==> src/rtl/dot_product_stream_if.sv <==
// Stream interface for dot_product_stream: beat input channel and result output channel.
// The slave modport is the engine's view, the master modport is the producer/consumer's view.
interface dot_product_stream_if #(
    parameter int LANES          = 4,
    parameter int DATA_WIDTH     = 8,
    parameter int ACC_WIDTH      = 24,
    parameter int BEAT_CNT_WIDTH = 16
);
    logic                          in_valid;
    logic                          in_ready;
    logic [LANES*DATA_WIDTH-1:0]   in_x;
    logic [LANES*DATA_WIDTH-1:0]   in_w;
    logic [LANES-1:0]              in_keep;
    logic                          in_last;
    logic                          out_valid;
    logic                          out_ready;
    logic [ACC_WIDTH-1:0]          out_dp;
    logic                          out_ovf;
    logic [BEAT_CNT_WIDTH-1:0]     out_beats;

    modport master (
        output in_valid, in_x, in_w, in_keep, in_last, out_ready,
        input  in_ready, out_valid, out_dp, out_ovf, out_beats
    );

    modport slave (
        input  in_valid, in_x, in_w, in_keep, in_last, out_ready,
        output in_ready, out_valid, out_dp, out_ovf, out_beats
    );
endinterface

==> src/rtl/dot_product_stream.sv <==
// Streaming signed dot-product engine: lane products and tree sum in S1, cross-beat
// accumulation with saturate/wrap overflow handling in S2, one result per vector.
module dot_product_stream #(
    parameter int LANES          = 4,
    parameter int DATA_WIDTH     = 8,
    parameter int ACC_WIDTH      = 24,
    parameter int SATURATE       = 1,
    parameter int BEAT_CNT_WIDTH = 16
) (
    input  logic                 clk,
    input  logic                 rst,
    dot_product_stream_if.slave  bus
);
    localparam int PROD_W = 2 * DATA_WIDTH;
    localparam int P_W    = PROD_W + $clog2(LANES);
    localparam int SUM_W  = ((ACC_WIDTH > P_W) ? ACC_WIDTH : P_W) + 1;

    logic                              advance_s;
    logic                              xfer_s;
    logic signed [PROD_W-1:0]          lane_prod_s [LANES];
    logic signed [P_W-1:0]             p_sum_s;

    logic                              s1_valid_r;
    logic                              s1_last_r;
    logic signed [P_W-1:0]             s1_p_r;

    logic signed [SUM_W-1:0]           sum_s;
    logic                              ovf_s;
    logic signed [ACC_WIDTH-1:0]       acc_next_s;
    logic [BEAT_CNT_WIDTH-1:0]         beat_cnt_next_s;

    logic signed [ACC_WIDTH-1:0]       acc_r;
    logic                              ovf_acc_r;
    logic [BEAT_CNT_WIDTH-1:0]         beat_cnt_r;

    logic                              out_valid_r;
    logic signed [ACC_WIDTH-1:0]       out_dp_r;
    logic                              out_ovf_r;
    logic [BEAT_CNT_WIDTH-1:0]         out_beats_r;

    // A blocked output register freezes the whole pipeline, so readiness depends only on it.
    assign advance_s     = !out_valid_r || bus.out_ready;
    assign xfer_s        = bus.in_valid && advance_s;
    assign bus.in_ready  = advance_s;
    assign bus.out_valid = out_valid_r;
    assign bus.out_dp    = out_dp_r;
    assign bus.out_ovf   = out_ovf_r;
    assign bus.out_beats = out_beats_r;

    // Masked lane products and their full-precision sum.
    always_comb begin
        p_sum_s = {P_W{1'b0}};
        for (int i = 0; i < LANES; i++) begin
            if (bus.in_keep[i]) begin
                lane_prod_s[i] = PROD_W'($signed(bus.in_x[i*DATA_WIDTH +: DATA_WIDTH]))
                               * PROD_W'($signed(bus.in_w[i*DATA_WIDTH +: DATA_WIDTH]));
            end else begin
                lane_prod_s[i] = {PROD_W{1'b0}};
            end
            p_sum_s = p_sum_s + P_W'(lane_prod_s[i]);
        end
    end

    // Accumulate with one guard bit; overflow is any sum whose upper bits are not a sign run.
    always_comb begin
        sum_s = SUM_W'(acc_r) + SUM_W'(s1_p_r);
        ovf_s = !((&sum_s[SUM_W-1:ACC_WIDTH-1]) || !(|sum_s[SUM_W-1:ACC_WIDTH-1]));
        if (ovf_s && (SATURATE != 32'sd0)) begin
            if (sum_s[SUM_W-1]) begin
                acc_next_s = {1'b1, {(ACC_WIDTH-1){1'b0}}};
            end else begin
                acc_next_s = {1'b0, {(ACC_WIDTH-1){1'b1}}};
            end
        end else begin
            acc_next_s = sum_s[ACC_WIDTH-1:0];
        end
        if (&beat_cnt_r) begin
            beat_cnt_next_s = beat_cnt_r;
        end else begin
            beat_cnt_next_s = beat_cnt_r + {{(BEAT_CNT_WIDTH-1){1'b0}}, 1'b1};
        end
    end

    // S1 register: captures the reduced beat, or a bubble when nothing transferred.
    always_ff @(posedge clk) begin
        if (rst) begin
            s1_valid_r <= 1'b0;
            s1_last_r  <= 1'b0;
            s1_p_r     <= {P_W{1'b0}};
        end else if (advance_s) begin
            s1_valid_r <= xfer_s;
            s1_last_r  <= bus.in_last;
            s1_p_r     <= p_sum_s;
        end
    end

    // S2 accumulator and output register; the last beat publishes and restarts the vector.
    always_ff @(posedge clk) begin
        if (rst) begin
            acc_r       <= {ACC_WIDTH{1'b0}};
            ovf_acc_r   <= 1'b0;
            beat_cnt_r  <= {BEAT_CNT_WIDTH{1'b0}};
            out_valid_r <= 1'b0;
            out_dp_r    <= {ACC_WIDTH{1'b0}};
            out_ovf_r   <= 1'b0;
            out_beats_r <= {BEAT_CNT_WIDTH{1'b0}};
        end else if (advance_s) begin
            if (s1_valid_r && s1_last_r) begin
                out_valid_r <= 1'b1;
                out_dp_r    <= acc_next_s;
                out_ovf_r   <= ovf_acc_r || ovf_s;
                out_beats_r <= beat_cnt_next_s;
                acc_r       <= {ACC_WIDTH{1'b0}};
                ovf_acc_r   <= 1'b0;
                beat_cnt_r  <= {BEAT_CNT_WIDTH{1'b0}};
            end else if (s1_valid_r) begin
                out_valid_r <= 1'b0;
                acc_r       <= acc_next_s;
                ovf_acc_r   <= ovf_acc_r || ovf_s;
                beat_cnt_r  <= beat_cnt_next_s;
            end else begin
                out_valid_r <= 1'b0;
            end
        end
    end
endmodule

==> src/flat_wrapper.sv <==
// flat-port wrapper written by rule: the top's interface ports become plain ports
module dot_product_stream_flat 
#(
    parameter int LANES          = 4,
    parameter int DATA_WIDTH     = 8,
    parameter int ACC_WIDTH      = 24,
    parameter int SATURATE       = 1,
    parameter int BEAT_CNT_WIDTH = 16
)
  (clk, rst, bus_in_valid, bus_in_x, bus_in_w, bus_in_keep, bus_in_last, bus_out_ready, bus_in_ready, bus_out_valid, bus_out_dp, bus_out_ovf, bus_out_beats);
  dot_product_stream_if #(.LANES(LANES), .DATA_WIDTH(DATA_WIDTH), .ACC_WIDTH(ACC_WIDTH), .BEAT_CNT_WIDTH(BEAT_CNT_WIDTH)) bus_i ();
  input  logic clk;
  input  logic rst;
  input wire logic [$bits(bus_i.in_valid)-1:0] bus_in_valid;
  input wire logic [$bits(bus_i.in_x)-1:0] bus_in_x;
  input wire logic [$bits(bus_i.in_w)-1:0] bus_in_w;
  input wire logic [$bits(bus_i.in_keep)-1:0] bus_in_keep;
  input wire logic [$bits(bus_i.in_last)-1:0] bus_in_last;
  input wire logic [$bits(bus_i.out_ready)-1:0] bus_out_ready;
  output wire logic [$bits(bus_i.in_ready)-1:0] bus_in_ready;
  output wire logic [$bits(bus_i.out_valid)-1:0] bus_out_valid;
  output wire logic [$bits(bus_i.out_dp)-1:0] bus_out_dp;
  output wire logic [$bits(bus_i.out_ovf)-1:0] bus_out_ovf;
  output wire logic [$bits(bus_i.out_beats)-1:0] bus_out_beats;
  assign bus_i.in_valid = bus_in_valid;
  assign bus_i.in_x = bus_in_x;
  assign bus_i.in_w = bus_in_w;
  assign bus_i.in_keep = bus_in_keep;
  assign bus_i.in_last = bus_in_last;
  assign bus_i.out_ready = bus_out_ready;
  assign bus_in_ready = bus_i.in_ready;
  assign bus_out_valid = bus_i.out_valid;
  assign bus_out_dp = bus_i.out_dp;
  assign bus_out_ovf = bus_i.out_ovf;
  assign bus_out_beats = bus_i.out_beats;
  dot_product_stream #(.LANES(LANES), .DATA_WIDTH(DATA_WIDTH), .ACC_WIDTH(ACC_WIDTH), .SATURATE(SATURATE), .BEAT_CNT_WIDTH(BEAT_CNT_WIDTH)) u_core (.clk(clk), .rst(rst), .bus(bus_i));
endmodule
==> config.mk <==
export PLATFORM = ihp-sg13g2
export DESIGN_NAME = dot_product_stream_flat
export DESIGN_NICKNAME = d
export VERILOG_FILES = /design/src/rtl/dot_product_stream_if.sv /design/src/rtl/dot_product_stream.sv /design/src/flat_wrapper.sv
export SDC_FILE = /design/constraint.sdc
export NUM_CORES = 1
export LEC_CHECK = 0
export BUFFER_PORTS_ARGS = -buffer_cell sg13g2_buf_2
export CAP_MARGIN = 20
export CORE_ASPECT_RATIO = 1.75
export CORE_UTILIZATION = 50
export CTS_CLUSTER_DIAMETER = 200
export DETAILED_ROUTE_END_ITERATION = 10
export GPL_TIMING_DRIVEN = 0
export PLACE_DENSITY = 0.75
export RECOVER_POWER = 50
export SLEW_MARGIN = 40
export SYNTH_ARGS = -nofsm -noshare
export SYNTH_HDL_FRONTEND = slang
export SYNTH_SLANG_ARGS = --single-unit
==> constraint.sdc <==
create_clock -name clk -period 8.1 [get_ports clk]
set_input_delay 0.81 -clock clk [delete_from_list [all_inputs] [get_ports clk]]
set_output_delay 0.81 -clock clk [all_outputs]
set_load 0.01 [all_outputs]
==> ihp-sg13g2_excerpts/config.mk <==
# Some lines of ihp-sg13g2/config.mk
# The design's config.mk overrides what is set with ?=.
export DONT_USE_CELLS += \
sg13g2_lgcp_1 \
sg13g2_sighold \
sg13g2_slgcp_1 \
sg13g2_dfrbp_2
export MIN_ROUTING_LAYER    ?= Metal2
export MAX_ROUTING_LAYER    ?= Metal5
==> ihp-sg13g2_excerpts/tech.lef <==
# Some lines of ihp-sg13g2/lef/sg13g2_tech.lef
LAYER Metal2
  TYPE ROUTING ;
  DIRECTION VERTICAL ;
  PITCH 0.48 ;
  WIDTH 0.20 ;
END Metal2
LAYER Metal3
  TYPE ROUTING ;
  DIRECTION HORIZONTAL ;
  PITCH 0.42 ;
  WIDTH 0.20 ;
END Metal3
LAYER Metal4
  TYPE ROUTING ;
  DIRECTION VERTICAL ;
  PITCH 0.48 ;
  WIDTH 0.20 ;
END Metal4
LAYER Metal5
  TYPE ROUTING ;
  DIRECTION HORIZONTAL ;
  PITCH 0.42 ;
  WIDTH 0.20 ;
END Metal5
# Some lines of ihp-sg13g2/lef/sg13g2_stdcell.lef
SITE CoreSite
  CLASS CORE ;
  SIZE 0.48 BY 3.78 ;
END CoreSite
==> ihp-sg13g2_excerpts/setRC.tcl <==
# Some lines of ihp-sg13g2/setRC.tcl
# kohm/um and pF/um, for estimates until the routed wires are extracted.
set_layer_rc -layer Metal2 -resistance 2.53519E-03 -capacitance 1.69121E-04
set_layer_rc -layer Metal3 -resistance 1.54329E-03 -capacitance 1.82832E-04
set_layer_rc -layer Metal4 -resistance 6.31424E-04 -capacitance 1.66454E-04
set_layer_rc -layer Metal5 -resistance 6.84051E-04 -capacitance 8.57431E-05
set_wire_rc -signal -resistance 2.07259E-03 -capacitance 1.73072E-04
set_wire_rc -clock -resistance 2.48603E-03 -capacitance 1.44812E-04
==> ihp-sg13g2_excerpts/cells.lib <==
/* Parts of the Liberty data used for synthesis and timing (excerpt, values as in the source).
   Cells: for some kinds of gate, the type with the most instances after synthesis (run 1). Some
   cells of the worst setup path after layout (run 1) are included. Some of that path's arcs have
   their delay table, with only the index points near the path's slews and loads. Where several
   tables fit an arc's edges, the slowest sets its delay; tables that set no delay on this path are
   left out. The other tables are samples, cut to their first index points. Other cells, attributes
   and tables are omitted. */
/* ihp-sg13g2/lib/sg13g2_stdcell_typ_1p20V_25C.lib */
library (sg13g2_stdcell_typ_1p20V_25C) {
  delay_model : table_lookup;
  capacitive_load_unit (1,pf);
  leakage_power_unit : "1pW";
  time_unit : "1ns";
  voltage_unit : "1V";
  nom_temperature : 25;
  nom_voltage : 1.2;
  operating_conditions (sg13g2_stdcell_typ_1p20V_25C) {
    process : 1;
    temperature : 25;
    voltage : 1.2;
  }
  power_lut_template (POWER_7x7ds1) {
    variable_1 : input_transition_time;
    variable_2 : total_output_net_capacitance;
  }
  lu_table_template (TIMING_DELAY_7x7ds1) {
    variable_1 : input_net_transition;
    variable_2 : total_output_net_capacitance;
  }
  cell (sg13g2_a21oi_1) {
    area : 9.072;
    cell_leakage_power : 114.477;
    pin (Y) {
      direction : "output";
      function : "!((A1*A2)+B1)";
    }
    pin (A1) {
      direction : "input";
      capacitance : 0.00301392;
    }
    pin (A2) {
      direction : "input";
      capacitance : 0.00304949;
    }
    pin (B1) {
      direction : "input";
      capacitance : 0.00287829;
    }
  }
  cell (sg13g2_a21oi_2) {
    area : 14.5152;
    pin (Y) {
      direction : "output";
      function : "!((A1*A2)+B1)";
      timing () {
        related_pin : "A1";
        timing_sense : negative_unate;
        timing_type : combinational;
        cell_fall (TIMING_DELAY_7x7ds1) {
          index_1 ("0.0966, 0.174, 0.3294");
          index_2 ("0.001, 0.0468");
          values ( \
            "0.0637239, 0.17566", \
            "0.0806653, 0.212489", \
            "0.103948, 0.270867" \
          );
        }
      }
    }
    pin (A1) {
      direction : "input";
      capacitance : 0.00581304;
    }
    pin (A2) {
      direction : "input";
      capacitance : 0.00608028;
    }
    pin (B1) {
      direction : "input";
      capacitance : 0.00564011;
    }
  }
  cell (sg13g2_buf_1) {
    area : 7.2576;
    pin (X) {
      direction : "output";
      function : "A";
      timing () {
        related_pin : "A";
        timing_sense : positive_unate;
        timing_type : combinational;
        cell_rise (TIMING_DELAY_7x7ds1) {
          index_1 ("0.0186, 0.0966, 0.174");
          index_2 ("0.0234, 0.039, 0.0648");
          values ( \
            "0.115315, 0.158891, 0.230819", \
            "0.149228, 0.192875, 0.26469", \
            "0.170779, 0.214343, 0.286279" \
          );
        }
      }
    }
    pin (A) {
      direction : "input";
      capacitance : 0.00226339;
    }
  }
  cell (sg13g2_nand2_1) {
    area : 7.2576;
    cell_leakage_power : 81.2456;
    pin (Y) {
      direction : "output";
      function : "!(A*B)";
    }
    pin (A) {
      direction : "input";
      capacitance : 0.00288593;
    }
    pin (B) {
      direction : "input";
      capacitance : 0.00297812;
    }
  }
  cell (sg13g2_nand4_1) {
    area : 10.8864;
    pin (Y) {
      direction : "output";
      function : "!(A*B*C*D)";
      timing () {
        related_pin : "D";
        timing_sense : negative_unate;
        timing_type : combinational;
        cell_fall (TIMING_DELAY_7x7ds1) {
          index_1 ("0.0966, 0.174, 0.3294");
          index_2 ("0.001, 0.0234");
          values ( \
            "0.108794, 0.289985", \
            "0.1265, 0.313436", \
            "0.15249, 0.354015" \
          );
        }
      }
    }
    pin (A) {
      direction : "input";
      capacitance : 0.00287103;
    }
    pin (B) {
      direction : "input";
      capacitance : 0.00301034;
    }
    pin (C) {
      direction : "input";
      capacitance : 0.00302907;
    }
    pin (D) {
      direction : "input";
      capacitance : 0.00299934;
    }
  }
  cell (sg13g2_nor2_1) {
    area : 7.2576;
    cell_leakage_power : 82.9235;
    pin (Y) {
      direction : "output";
      function : "!(A+B)";
    }
    pin (A) {
      direction : "input";
      capacitance : 0.00304068;
    }
    pin (B) {
      direction : "input";
      capacitance : 0.00291906;
    }
  }
  cell (sg13g2_o21ai_1) {
    area : 9.072;
    cell_leakage_power : 126.64;
    pin (Y) {
      direction : "output";
      function : "!((A1+A2)*B1)";
      timing () {
        related_pin : "A1";
        timing_sense : negative_unate;
        timing_type : combinational;
        cell_fall (TIMING_DELAY_7x7ds1) {
          index_1 ("0.174, 0.3294, 0.6408");
          index_2 ("0.001, 0.0234, 0.039");
          values ( \
            "0.089886, 0.206298, 0.274053", \
            "0.11147, 0.254549, 0.329951", \
            "0.137592, 0.328458, 0.419869" \
          );
        }
      }
    }
    pin (A1) {
      direction : "input";
      capacitance : 0.00337155;
    }
    pin (A2) {
      direction : "input";
      capacitance : 0.0033406;
    }
    pin (B1) {
      direction : "input";
      capacitance : 0.00320963;
    }
  }
  cell (sg13g2_or2_2) {
    area : 10.8864;
    pin (X) {
      direction : "output";
      function : "(A+B)";
      timing () {
        related_pin : "A";
        timing_sense : positive_unate;
        timing_type : combinational;
        cell_fall (TIMING_DELAY_7x7ds1) {
          index_1 ("0.0186, 0.0966, 0.174");
          index_2 ("0.001, 0.0468");
          values ( \
            "0.120569, 0.199018", \
            "0.151225, 0.230196", \
            "0.174911, 0.254961" \
          );
        }
      }
    }
    pin (A) {
      direction : "input";
      capacitance : 0.00245609;
    }
    pin (B) {
      direction : "input";
      capacitance : 0.00228363;
    }
  }
  cell (sg13g2_xnor2_1) {
    area : 14.5152;
    cell_leakage_power : 194.767;
    pin (Y) {
      direction : "output";
      function : "!(A^B)";
      internal_power () {
        related_pin : "B";
        rise_power (POWER_7x7ds1) {
          index_1 ("0.0186, 0.0966, 0.174");
          index_2 ("0.001, 0.0234");
          values ( \
            "0.00795466, 0.0079216", \
            "0.00761747, 0.00777512", \
            "0.00762305, 0.00778906" \
          );
        }
      }
    }
    pin (A) {
      direction : "input";
      capacitance : 0.00562179;
    }
    pin (B) {
      direction : "input";
      capacitance : 0.00508831;
    }
  }
  cell (sg13g2_xor2_1) {
    area : 14.5152;
    pin (X) {
      direction : "output";
      function : "(A^B)";
      timing () {
        related_pin : "B";
        timing_sense : positive_unate;
        timing_type : combinational;
        when : "!A";
        cell_rise (TIMING_DELAY_7x7ds1) {
          index_1 ("0.0966, 0.174, 0.3294, 0.6408");
          index_2 ("0.001, 0.0234, 0.039");
          values ( \
            "0.106176, 0.236836, 0.326459", \
            "0.127468, 0.258204, 0.347816", \
            "0.158904, 0.289961, 0.379787", \
            "0.203132, 0.33678, 0.426962" \
          );
        }
      }
    }
    pin (A) {
      direction : "input";
      capacitance : 0.00574527;
    }
    pin (B) {
      direction : "input";
      capacitance : 0.00513561;
    }
  }
}
The excerpt's cells in the synthesized netlist (run 1)
Cells by type
  nand2_1: number 459, area of all instances 3331.2 um2
  o21ai_1: number 369, area of all instances 3347.6 um2
  xnor2_1: number 366, area of all instances 5312.6 um2
  nor2_1: number 321, area of all instances 2329.7 um2
  a21oi_1: number 282, area of all instances 2558.3 um2
  buf_1: number 225, area of all instances 1633.0 um2
  xor2_1: number 167, area of all instances 2424.0 um2
  nand4_1: number 49, area of all instances 533.4 um2
  a21oi_2: number 7, area of all instances 101.6 um2
  or2_2: number 1, area of all instances 10.9 um2
  other types (32): number 1374, area of all instances 18899.9 um2
  all cells: number 3620, area of all instances 40482.2 um2

Slew, load and delay along the final worst setup path (run 1)
Extracted parasitics: loads include the wires, and delays are computed at the effective capacitance, not at the whole load.
Launch
  kind: input port to flip-flop
  input arrival: 0.8100 ns
Arc by arc
  buf_2: arc A to X, edges rise to rise, wire delay to the input 0.0002 ns, input transition 0.0005 ns, fanout 2, load 0.0152 pF, arc delay 0.0689 ns, output arrival 0.8792 ns
  buf_8: arc A to X, edges rise to rise, wire delay to the input 0.0003 ns, input transition 0.0406 ns, fanout 3, load 0.0130 pF, arc delay 0.0712 ns, output arrival 0.9507 ns
  buf_1: arc A to X, edges rise to rise, wire delay to the input 0.0001 ns, input transition 0.0210 ns, fanout 8, load 0.0482 pF, arc delay 0.1848 ns, output arrival 1.1357 ns
  buf_4: arc A to X, edges rise to rise, wire delay to the input 0.0003 ns, input transition 0.2012 ns, fanout 3, load 0.0207 pF, arc delay 0.1667 ns, output arrival 1.3027 ns
  buf_1: arc A to X, edges rise to rise, wire delay to the input 0.0001 ns, input transition 0.0447 ns, fanout 8, load 0.0494 pF, arc delay 0.1986 ns, output arrival 1.5014 ns
  nand4_1: arc D to Y, edges rise to fall, wire delay to the input 0.0003 ns, input transition 0.2057 ns, fanout 3, load 0.0148 pF, arc delay 0.2482 ns, output arrival 1.7499 ns
  a21o_1: arc A1 to X, edges fall to fall, wire delay to the input 0.0002 ns, input transition 0.1969 ns, fanout 1, load 0.0042 pF, arc delay 0.1559 ns, output arrival 1.9060 ns
  a22oi_1: arc A2 to Y, edges fall to rise, wire delay to the input 0.0000 ns, input transition 0.0327 ns, fanout 1, load 0.0074 pF, arc delay 0.1045 ns, output arrival 2.0105 ns
  xnor2_1: arc B to Y, edges rise to rise, wire delay to the input 0.0001 ns, input transition 0.1007 ns, fanout 3, load 0.0194 pF, arc delay 0.1924 ns, output arrival 2.2030 ns
  xor2_1: arc B to X, edges rise to rise, wire delay to the input 0.0001 ns, input transition 0.1925 ns, fanout 2, load 0.0348 pF, arc delay 0.3266 ns, output arrival 2.5298 ns
  xnor2_1: arc A to Y, edges rise to rise, wire delay to the input 0.0015 ns, input transition 0.3063 ns, fanout 3, load 0.0130 pF, arc delay 0.2096 ns, output arrival 2.7408 ns
  nor3_1: arc A to Y, edges rise to fall, wire delay to the input 0.0001 ns, input transition 0.1742 ns, fanout 1, load 0.0074 pF, arc delay 0.1018 ns, output arrival 2.8427 ns
  [... 6 more ...]
  nand2_1: arc B to Y, edges fall to rise, wire delay to the input 0.0001 ns, input transition 0.0998 ns, fanout 1, load 0.0065 pF, arc delay 0.0731 ns, output arrival 4.1075 ns
  mux2_1: arc S to X, edges rise to fall, wire delay to the input 0.0001 ns, input transition 0.0532 ns, fanout 1, load 0.0050 pF, arc delay 0.1652 ns, output arrival 4.2727 ns
  a22oi_1: arc A2 to Y, edges fall to rise, wire delay to the input 0.0000 ns, input transition 0.0440 ns, fanout 2, load 0.0149 pF, arc delay 0.1528 ns, output arrival 4.4256 ns
  xnor2_1: arc A to Y, edges rise to rise, wire delay to the input 0.0002 ns, input transition 0.1573 ns, fanout 2, load 0.0110 pF, arc delay 0.1601 ns, output arrival 4.5859 ns
  xnor2_1: arc A to Y, edges rise to fall, wire delay to the input 0.0001 ns, input transition 0.1259 ns, fanout 3, load 0.0110 pF, arc delay 0.1327 ns, output arrival 4.7187 ns
  or2_2: arc A to X, edges fall to fall, wire delay to the input 0.0001 ns, input transition 0.0889 ns, fanout 2, load 0.0073 pF, arc delay 0.1591 ns, output arrival 4.8779 ns
  o21ai_1: arc B1 to Y, edges fall to rise, wire delay to the input 0.0001 ns, input transition 0.0392 ns, fanout 2, load 0.0116 pF, arc delay 0.0716 ns, output arrival 4.9495 ns
  a21oi_2: arc A1 to Y, edges rise to fall, wire delay to the input 0.0001 ns, input transition 0.1484 ns, fanout 2, load 0.0073 pF, arc delay 0.0923 ns, output arrival 5.0419 ns
  o21ai_1: arc A2 to Y, edges fall to rise, wire delay to the input 0.0000 ns, input transition 0.0615 ns, fanout 3, load 0.0181 pF, arc delay 0.1976 ns, output arrival 5.2396 ns
  o21ai_1: arc A1 to Y, edges rise to fall, wire delay to the input 0.0002 ns, input transition 0.2087 ns, fanout 1, load 0.0056 pF, arc delay 0.1199 ns, output arrival 5.3597 ns
  xnor2_1: arc B to Y, edges fall to fall, wire delay to the input 0.0000 ns, input transition 0.0721 ns, fanout 1, load 0.0064 pF, arc delay 0.1161 ns, output arrival 5.4759 ns
  a21oi_2: arc A2 to Y, edges fall to rise, wire delay to the input 0.0000 ns, input transition 0.0608 ns, fanout 1, load 0.0050 pF, arc delay 0.0778 ns, output arrival 5.5537 ns
At the end point
  arrival: 5.5538 ns
  required time: 8.2052 ns
  setup slack: 2.6514 ns

==> impl_metrics.py, run 1 <==
metrics = {
    "clock_network": {
        "htreeDepth": 4,
        "number_of_clock_buffers_inserted_by_tritoncts": 25,
        "clk_latency_ps": 230,
        "cts_hold_repair.buffers": 0,
        "post_cts.resized_instances": 0,
        "cts_post_setup_buffers_inserted": 0,
        "clkSinkCount": 103,
        "cts.path.max_buffers": 3,
        "tritoncts": "done",
        "clkTransAtPathRegs_ps": 20,
        "cts_root_buf": "sg13g2_buf_16",
    },
    "critical_path": {
        "worstPathRequired_ps": 8210,
        "crit_path_max_fanout": 8,
        "timing_worst_setup_path_type": "in -> reg",
        "worstPathArrival_ps": 5550,
        "critical_path.max_stage_delay_ps": 330,
        "end_kind": "flop",
        "startpoint_type": "input port",
        "critical_path.slowest_cell": "sg13g2_xor2_1",
        "most_used_cell_cp": "sg13g2_xnor2_1",
    },
    "grt": {
        "via_count_of_the_first_global_routing_pass": 22800,
        "antenna_found_initial": 0,
        "grt.overflow.total": 0,
        "global_route_wire_length_before_repair_um": 150000,
        "grt_util_all_layers_pct": 12.0,
        "grt_max_degree": 9,
    },
    "run": {
        "cap_violations": 0,
    },
    "final_layout": {
        "final.fill_count": 5012,
        "final_nets": 4066,
        "num_antenna_cells": 0,
        "areaGrowthSynthToFinish_pct": 9.05,
        "final_design_area_no_fill_um2": 44100,
        "drive_gt1_share_pct": 6.05,
    },
    "timing": {
        "aggregate_negative_setup_slack_ps": 0,
        "tightestPinTransition_ps": 530,
        "max_clock_freq_ghz": 0.184,
        "drv_fanout": 0,
        "finalCritPeriodShare_pct": 67.3,
        "finalHoldViolations": 0,
        "setup_viol_count_final": 0,
        "timing.final.max_slew_violations": 0,
        "slew-limit-headroom_pct": 78.8,
        "timing.final.crit_period_ps": 5450,
        "rsz_0062_raised_after_global_routing": "no",
        "worst_clk_skew_ps": 2.94,
    },
    "routing": {
        "first_iter_violations": 2162,
        "drt_wl_total_um": 96900,
        "drcViolationCount": 0,
        "route.antenna.remaining_nets": 0,
        "drtPass1Iterations": 5,
        "dr_total_vias": 25800,
        "post_drt_wl_per_cell_um": 24.2,
        "post_drt_via_cell_ratio": 6.45,
    },
    "power": {
        "peakVddDrop_v": 0.00628,
        "seqPwrFrac_pct": 17.1,
        "cellLeakagePower_nw": 2410,
        "power.density_cell_area_nw_per_um2": 107,
        "pwr-share-comb_pct": 69.5,
        "power.switching_fraction_pct": 43.4,
        "power.total_w": 0.00474,
        "switchingPower_w": 0.00206,
        "power.share.clock_pct": 13.5,
        "cellInternalPower_w": 0.00268,
    },
    "logic_synthesis": {
        "syn_area_um2": 40500,
        "yosysWarningCount": 1,
        "synth.lib_cells_used.distinct": 42,
        "ys_seq_area_share_pct": 12.5,
        "avgSynthCellArea_um2": 11.2,
        "syn_inst": 3620,
        "postSynthRegisterBits": 103,
        "synth-main-ff-cell": "sg13g2_dfrbpq_1",
    },
    "floorplanning": {
        "die_h_um": 411,
        "tapcell.inserted": 0,
        "placeableCoreArea_um2": 80300,
        "count_of_boundary_i_o_pins": 116,
        "fp-row-count": 99,
        "start_util_pct": 50.4,
        "die_w_um": 250,
        "die_area_um2": 103000,
    },
    "worst_hold_path": {
        "timing.hold.worst.class": "reg -> reg",
    },
    "placement": {
        "portBuffers": 55,
        "post-dp-hpwl_um": 82800,
        "total_cell_area_at_the_placement_stage_um2": 43100,
        "finalWeightedCongestion": 0.556,
    },
    "status": {
        "outcome": "completed",
    },
}
-- synth_stat cells, types with 2 or more instances --
cell / instances / area (um2)
sg13g2_a21o_1: 88 / 1120
sg13g2_a21oi_1: 282 / 2560
sg13g2_a21oi_2: 7 / 102
sg13g2_a221oi_1: 67 / 973
sg13g2_a22oi_1: 114 / 1240
sg13g2_and2_1: 150 / 1360
sg13g2_and3_1: 27 / 343
sg13g2_and4_1: 16 / 232
sg13g2_buf_1: 225 / 1630
sg13g2_buf_2: 102 / 925
sg13g2_buf_4: 43 / 624
sg13g2_buf_8: 41 / 967
sg13g2_dfrbpq_1: 103 / 5050
sg13g2_inv_1: 93 / 506
sg13g2_mux2_1: 32 / 581
sg13g2_nand2_1: 459 / 3330
sg13g2_nand2_2: 8 / 87.1
sg13g2_nand2b_1: 102 / 925
sg13g2_nand3_1: 79 / 717
sg13g2_nand3b_1: 44 / 559
sg13g2_nand4_1: 49 / 533
sg13g2_nor2_1: 321 / 2330
sg13g2_nor2_2: 2 / 21.8
sg13g2_nor2b_1: 39 / 354
sg13g2_nor3_1: 103 / 934
sg13g2_nor3_2: 2 / 32.7
sg13g2_nor4_1: 21 / 229
sg13g2_nor4_2: 5 / 109
sg13g2_o21ai_1: 369 / 3350
sg13g2_or2_1: 56 / 508
sg13g2_or3_1: 24 / 305
sg13g2_or4_1: 6 / 87.1
sg13g2_xnor2_1: 366 / 5310
sg13g2_xor2_1: 167 / 2420
-- flip-flops by register name, summed over array words and instances, names as in the netlist --
| signal | cells |
|---|---|
| u_core.s1_p_r | 18 |
| u_core.bus.out_ovf | 1 |
| u_core.ovf_acc_r | 1 |
| u_core.acc_r | 24 |
| u_core.beat_cnt_r | 16 |
| u_core.bus.out_beats | 16 |
| u_core.bus.out_dp | 24 |
| u_core.s1_valid_r | 1 |
| u_core.bus.out_valid | 1 |
| u_core.s1_last_r | 1 |
-- kinds of logic (layout without fill, tap and decap cells) --
kind of cell              after synthesis  after routing  share of synthesized area, %
and+or+nand+nor                      1517           1517                          32.2
xor gates and xnor gates              533            533                          19.1
other                                   1            103                        0.0179
DFF                                   103            103                          12.5
AOI/OAI and AO/OA                     927            927                          23.1
buffers and inverters                 506            782                          11.6
muxes                                  33             33                          1.48
-- path summary, 6_finish.rpt --
check / slack [ps] / cells past startpoint / end / from
setup reg to reg: 3570 / 32 / u_core.bus.out_dp[3] / u_core.s1_p_r[0]
setup / recovery: 2650 / 30 / u_core.s1_p_r[15] / bus_in_x[28]
hold / removal: 290 / 2 / u_core.ovf_acc_r / u_core.ovf_acc_r
hold reg to reg: 290 / 2 / u_core.ovf_acc_r / u_core.ovf_acc_r
-- worst max-delay path: cells and delay by family --
family | cells | cell delay, ps
AOI/OAI and AO/OA | 11 | 1580
xor gates and xnor gates | 6 | 1140
muxes | 1 | 170
buffers and inverters | 7 | 1030
and+or+nand+nor | 5 | 830
-- routing by layer --
layer   vias up  track usage (%)  wire [um]  part of all wire, %
Metal1    12900                -          -                    -
Metal2    11400             34.4      52000                   54
Metal3     1519             13.2      30700                   32
Metal4       14             2.74      14200                   15
Metal5        -                0         94                0.097
-- area by class of cell --
type	count	area, um2	share of cell area [%]
plain buffers	412	4150	9.41
clock buffers	25	1130	2.57
clock inverters	7	38.1	0.0863
inverters	94	513	1.16
multi-input cells	3010	30700	69.6
flip-flops and latches	103	5050	11.4
tie cells	103	748	1.69
repair buffers	244	1790	4.06
-- per-stage QoR --
step	hold WS (ps)	util, %	cells	setup WS (ps)
finish	289	55.0	3998	2650
global route	305	55.0	3998	2310
CTS	287	55.1	3998	2710
detailed placement	280	53.7	3966	2470
global placement	273	52.0	3777	3070
floorplan	265	-	3722	3810
-- cells in the final DEF, fill, tap and decap left out, drive strengths merged, types with 105 or more instances in the layout --
cell type and count:
buf 681, nand2 467, o21ai 369, xnor2 366, nor2 323, a21oi 289, xor2 167, and2 150
a22oi 114, nor3 105
-- power by group through the flow --
stage	Combinational (W)	Clock, W	Sequential [W]
6_report	0.00329	0.000638	0.000808
5_1_grt	0.00366	0.000658	0.000810
4_1_cts	0.00328	0.000636	0.000808
3_5_place_dp	0.00327	0	0.000812
3_3_place_gp	0.00319	0	0.000811
2_1_floorplan	0.00265	0	0.000811
Power figures use the tool's default switching activity.
==> inputs of run 2 (changes only) <==
--- a/config.mk
+++ b/config.mk
@@ -12,7 +12,7 @@
 export CTS_CLUSTER_DIAMETER = 200
 export DETAILED_ROUTE_END_ITERATION = 10
 export GPL_TIMING_DRIVEN = 0
-export PLACE_DENSITY = 0.75
+export PLACE_DENSITY = 0.78
 export RECOVER_POWER = 50
 export SLEW_MARGIN = 40
 export SYNTH_ARGS = -nofsm -noshare
==> constraint.sdc (replaced) <==
create_clock -name clk -period 4.8 [get_ports clk]
set_input_delay 0.48 -clock clk [delete_from_list [all_inputs] [get_ports clk]]
set_output_delay 0.48 -clock clk [all_outputs]
set_load 0.01 [all_outputs]
==> run 2 against run 1 <==
Sequential share of layout area down 0.25 points. Final cell count increased by 2.6%. Count of clock-buffer cells in the layout unchanged. First-iteration DRC count increased by 2.8%. Clock power is 68% higher. Core utilization is 1.2 points higher. Routed wire length barely moved.
==> impl_metrics.py, run 2 (synthesis gave the netlist of run 1 again) <==
metrics = {
    "final_layout": {
        "post_layout_nonfiller_instances": 4103,
        "num_antenna_cells": 0,
        "drive_gt1_share_pct": 7.82,
        "most_common_library_cell_in_the_layout_ignoring_fill_and_taps": "sg13g2_buf_1",
        "layout_common_cells": "sg13g2_buf_1 (508), sg13g2_nand2_1 (454), sg13g2_o21ai_1 (369)",
        "layout.core_utilization_pct": 56.2,
        "final_nets": 4171,
        "areaGrowthSynthToFinish_pct": 11.5,
    },
    "timing": {
        "slew-limit-headroom_pct": 80.8,
        "timing.final.max_slew_violations": 0,
        "fin_worst_setup_slack_ps": 205,
        "worst_clk_skew_ps": 4.36,
        "finalHoldViolations": 0,
        "final.hold.worst_slack_ps": 291,
        "drv_fanout": 0,
        "max_clock_freq_ghz": 0.218,
        "setup_viol_count_final": 0,
        "finalCritPeriodShare_pct": 95.7,
        "timing.final.crit_period_ps": 4590,
        "rsz_0062_raised_after_global_routing": "yes",
        "tightestPinTransition_ps": 480,
    },
    "clock_network": {
        "tritoncts": "done",
        "number_of_clock_buffers_inserted_by_tritoncts": 25,
        "cts.path.max_buffers": 3,
        "clkSinkCount": 103,
        "clk_latency_ps": 230,
        "clkTransAtPathRegs_ps": 20,
        "cts_root_buf": "sg13g2_buf_16",
        "htreeDepth": 4,
    },
    "critical_path": {
        "worstPathArrival_ps": 4690,
        "startpoint_type": "input port",
        "worstPathRequired_ps": 4900,
        "setup.reg_to_reg.worst_slack_ps": 360,
        "timing_worst_setup_path_type": "in -> reg",
        "end_kind": "flop",
        "critical_path.slowest_cell": "sg13g2_a221oi_1",
        "most_used_cell_cp": "sg13g2_buf_1",
        "critical_path.max_stage_delay_ps": 230,
        "crit_path_max_fanout": 8,
    },
    "routing": {
        "routed_wire_length_on_metal4_um": 13800,
        "route.antenna.remaining_nets": 0,
        "wl_metal3_um": 31200,
        "first_iter_violations": 2222,
        "drcViolationCount": 0,
        "drt_wl_total_um": 96900,
        "drt-metal2-wl_um": 51900,
        "drtPass1Iterations": 5,
        "dr_total_vias": 26200,
        "post_drt_wl_per_cell_um": 23.6,
        "post_drt_via_cell_ratio": 6.38,
    },
    "power": {
        "power.share.clock_pct": 12.9,
        "power.density_cell_area_nw_per_um2": 183,
        "cellLeakagePower_nw": 2370,
        "power.total_w": 0.00828,
        "cellInternalPower_w": 0.00475,
        "power.switching_fraction_pct": 42.6,
        "pwr-share-comb_pct": 70.6,
        "peakVddDrop_v": 0.00792,
        "seqPwrFrac_pct": 16.5,
        "switchingPower_w": 0.00353,
    },
    "placement": {
        "post-dp-hpwl_um": 81200,
        "placement.setup.worst_slack_ps": -458,
        "placedCellCount": 3966,
        "portBuffers": 55,
        "finalWeightedCongestion": 0.552,
    },
    "run": {
        "cap_violations": 0,
    },
    "floorplanning": {
        "die_h_um": 411,
        "tapcell.inserted": 0,
        "placeableCoreArea_um2": 80300,
        "start_util_pct": 50.4,
        "fp-row-count": 99,
        "die_area_um2": 103000,
        "count_of_boundary_i_o_pins": 116,
        "die_w_um": 250,
    },
    "grt": {
        "via_count_of_the_first_global_routing_pass": 22800,
        "grt.overflow.total": 0,
        "grt_max_degree": 9,
        "antenna_found_initial": 0,
        "grt_util_all_layers_pct": 11.9,
        "global_route_wire_length_before_repair_um": 149000,
    },
    "status": {
        "outcome": "completed",
    },
    "worst_hold_path": {
        "timing.hold.worst.class": "reg -> reg",
    },
}
[run 2: cell count changes in the layout (fill, tap and decap cells not counted), sizes merged]
cell	delta
buf	+105
[run 2: worst paths after layout]
path / from / end / cells after the start
max: bus_in_x[17] / u_core.s1_p_r[7] / 40
min reg2reg: u_core.ovf_acc_r / u_core.ovf_acc_r / 2
min: u_core.ovf_acc_r / u_core.ovf_acc_r / 2
max reg2reg: u_core.s1_p_r[0] / u_core.acc_r[2] / 32
[run 2: final cells by class]
cell class,count,area [um2]
sequential,103,5050
fill,4930,35100
tie,103,748
clock inverter,7,38.1
inverter,94,517
buffer,412,4190
clock buffer,25,1130
multi-input combinational,3010,30800
timing repair buffer,349,2690
[run 2: power by group through the flow]
stage          combinational [W]  clock (W)  sequential (W)
2_1_floorplan            0.00447          0         0.00137
3_3_place_gp             0.00530          0         0.00137
3_5_place_dp             0.00545          0         0.00137
4_1_cts                  0.00550    0.00107         0.00136
5_1_grt                  0.00647    0.00111         0.00137
6_report                 0.00584    0.00107         0.00136
[run 2: repair_timing]
item                                    CTS  global route
endpoints found under the setup margin    5             6
resized for setup                         3            49
pin swaps                                10            67
hold buffers                              0             0
setup buffers                            10            95
[run 2: metrics by stage]
step / cell area [um2] / TNS (ps)
after global placement: 41700 / 0
after CTS: 44400 / 0
after global routing: 45100 / -359
final: 45100 / 0
after floorplan: 41200 / 0
after detailed placement: 43100 / -2120
[run 2: critical path: cells and delay by family]
| family | cells | cell delay, ps |
|---|---|---|
| compound gates | 7 | 1120 |
| xor+xnor | 2 | 230 |
| buf+inv | 24 | 1960 |
| mux | 1 | 210 |
| simple gates | 6 | 670 |
[run 2: layer usage]
layer | GRT usage, % | vias up | share of wire, %
Metal5 | 0 | - | 0.029
Metal4 | 2.78 | 14 | 14
Metal3 | 13.4 | 1422 | 32
Metal2 | 33.5 | 11700 | 54
Metal1 | - | 13100 | -
==> inputs of run 3 (changes only) <==
--- a/config.mk
+++ b/config.mk
@@ -9,6 +9,7 @@
 export CAP_MARGIN = 20
 export CORE_ASPECT_RATIO = 1.75
 export CORE_UTILIZATION = 50
+export CTS_BUF_LIST = sg13g2_buf_4 sg13g2_buf_8
 export CTS_CLUSTER_DIAMETER = 200
 export DETAILED_ROUTE_END_ITERATION = 10
 export GPL_TIMING_DRIVEN = 0
==> run 3 against run 2 <==
Count of clock-buffer cells in the layout did not move. Fmax fell by 0.43%. Worst hold slack improved by 0.51 ps. Die area did not move. Total power fell by 5.2%. Non-clock buffer count did not move. Sequential share of layout area rose by 0.14 points. First-iteration DRC count fell by 2.3%. Flip-flop and latch count did not move. Largest power group unchanged.
==> impl_metrics.py, run 3 (synthesis gave the netlist of run 1 again) <==
metrics = {
    "floorplanning": {
        "start_util_pct": 50.4,
        "tapcell.inserted": 0,
        "die_w_um": 250,
        "die_area_um2": 103000,
        "placeableCoreArea_um2": 80300,
        "count_of_boundary_i_o_pins": 116,
        "die_h_um": 411,
        "fp-row-count": 99,
    },
    "placement": {
        "total_cell_area_at_the_placement_stage_um2": 43100,
        "portBuffers": 55,
        "finalWeightedCongestion": 0.552,
        "post-dp-hpwl_um": 81200,
    },
    "power": {
        "power.density_cell_area_nw_per_um2": 176,
        "cellLeakagePower_nw": 2390,
        "peakVddDrop_v": 0.00762,
    },
    "run": {
        "cap_violations": 0,
    },
    "clock_network": {
        "htreeDepth": 4,
        "number_of_clock_buffers_inserted_by_tritoncts": 25,
        "clk_latency_ps": 250,
        "cts.path.max_buffers": 3,
        "tritoncts": "done",
        "clkTransAtPathRegs_ps": 30,
        "clkSinkCount": 103,
        "cts_root_buf": "sg13g2_buf_8",
    },
    "final_layout": {
        "num_antenna_cells": 0,
        "layout.core_utilization_pct": 55.5,
        "drive_gt1_share_pct": 7.75,
        "areaGrowthSynthToFinish_pct": 10.1,
        "final.fill_count": 4983,
        "final_design_area_no_fill_um2": 44600,
        "most_common_library_cell_in_the_layout_ignoring_fill_and_taps": "sg13g2_buf_1",
        "final_nets": 4171,
        "layout_common_cells": "sg13g2_buf_1 (515), sg13g2_nand2_1 (453), sg13g2_o21ai_1 (369)",
    },
    "routing": {
        "drt-metal2-wl_um": 51500,
        "post_drt_via_cell_ratio": 6.38,
        "dr_total_vias": 26200,
        "post_drt_wl_per_cell_um": 23.5,
        "route.antenna.remaining_nets": 0,
        "drcViolationCount": 0,
        "drt_wl_total_um": 96600,
        "drtPass1Iterations": 5,
        "routed_wire_length_on_metal4_um": 13900,
        "first_iter_violations": 2172,
        "wl_metal3_um": 31100,
    },
    "timing": {
        "timing.final.max_slew_violations": 0,
        "setup_viol_count_final": 0,
        "timing.final.crit_period_ps": 4610,
        "final.hold.worst_slack_ps": 291,
        "tightestPinTransition_ps": 470,
        "max_clock_freq_ghz": 0.217,
        "slew-limit-headroom_pct": 81.3,
        "worst_clk_skew_ps": 6.74,
        "finalHoldViolations": 0,
        "rsz_0062_raised_after_global_routing": "yes",
        "drv_fanout": 0,
        "finalCritPeriodShare_pct": 96.1,
    },
    "critical_path": {
        "timing_worst_setup_path_type": "in -> reg",
        "startpoint_type": "input port",
        "critical_path.slowest_cell": "sg13g2_a221oi_1",
        "end_kind": "flop",
        "critical_path.max_stage_delay_ps": 260,
        "worstPathArrival_ps": 4730,
        "worstPathRequired_ps": 4910,
        "crit_path_max_fanout": 8,
        "most_used_cell_cp": "sg13g2_buf_1",
    },
    "grt": {
        "via_count_of_the_first_global_routing_pass": 22800,
        "grt.overflow.total": 0,
        "grt_max_degree": 9,
        "global_route_wire_length_before_repair_um": 148000,
        "antenna_found_initial": 0,
        "grt_util_all_layers_pct": 11.8,
    },
    "worst_hold_path": {
        "timing.hold.worst.class": "reg -> reg",
    },
    "status": {
        "outcome": "completed",
    },
}
## run 3: area by class of cell
cell class                 count  area (um2)  area share [%]
buffer                       412        4190            9.39
multi-input combinational   3010       30800            69.1
inverter                      94         517            1.16
sequential                   103        5050            11.3
clock buffer                  25         590            1.32
tie                          103         748            1.68
clock inverter                 7        38.1          0.0854
timing repair buffer         349        2660            5.96
## run 3: stage by stage
| step | cells | setup slack [ps] | power (W) | setup TNS (ps) |
|---|---|---|---|---|
| final | 4103 | 185 | 0.00785 | 0 |
| after global placement | 3777 | 35.2 | 0.00667 | 0 |
| after floorplan | 3722 | 839 | 0.00584 | 0 |
| after detailed placement | 3966 | -458 | 0.00682 | -2120 |
| after global routing | 4103 | -144 | 0.00851 | -621 |
| after CTS | 4006 | -7.25 | 0.00749 | -7.25 |
## run 3: path summary, 6_finish.rpt
check                   start                to  slack (ps)  cells after the start
max reg2reg  u_core.s1_p_r[0]   u_core.acc_r[4]         330                     32
max              bus_in_x[17]  u_core.s1_p_r[7]         190                     40
min          u_core.ovf_acc_r  u_core.ovf_acc_r         290                      2
min reg2reg  u_core.ovf_acc_r  u_core.ovf_acc_r         290                      2
## run 3: power breakdown
| part | total (W) | switching (W) | internal, W |
|---|---|---|---|
| registers | 0.00136 | 0.0000245 | 0.00133 |
| clock network | 0.000632 | 0.000242 | 0.000388 |
| logic | 0.00586 | 0.00322 | 0.00264 |
## run 3: metal layers
layer	GRT usage (%)	share of wire, %
Metal3	13.4	32
Metal2	33.1	53
Metal5	0	0.090
Metal4	2.85	14
## run 3: worst max-delay path: cells and delay by family
kind	cells	cell delay [ps]
muxes	1	210
AOI/OAI and AO/OA	7	1150
and+or+nand+nor	6	670
xor gates and xnor gates	2	240
buffers and inverters	24	1960
## run 3: what timing repair did
action                                  in CTS  in global routing
endpoints found under the setup margin       5                  6
pin swaps                                    8                 62
gates resized for setup                      2                 49
setup buffers                                8                 97
hold buffers                                 0                  0
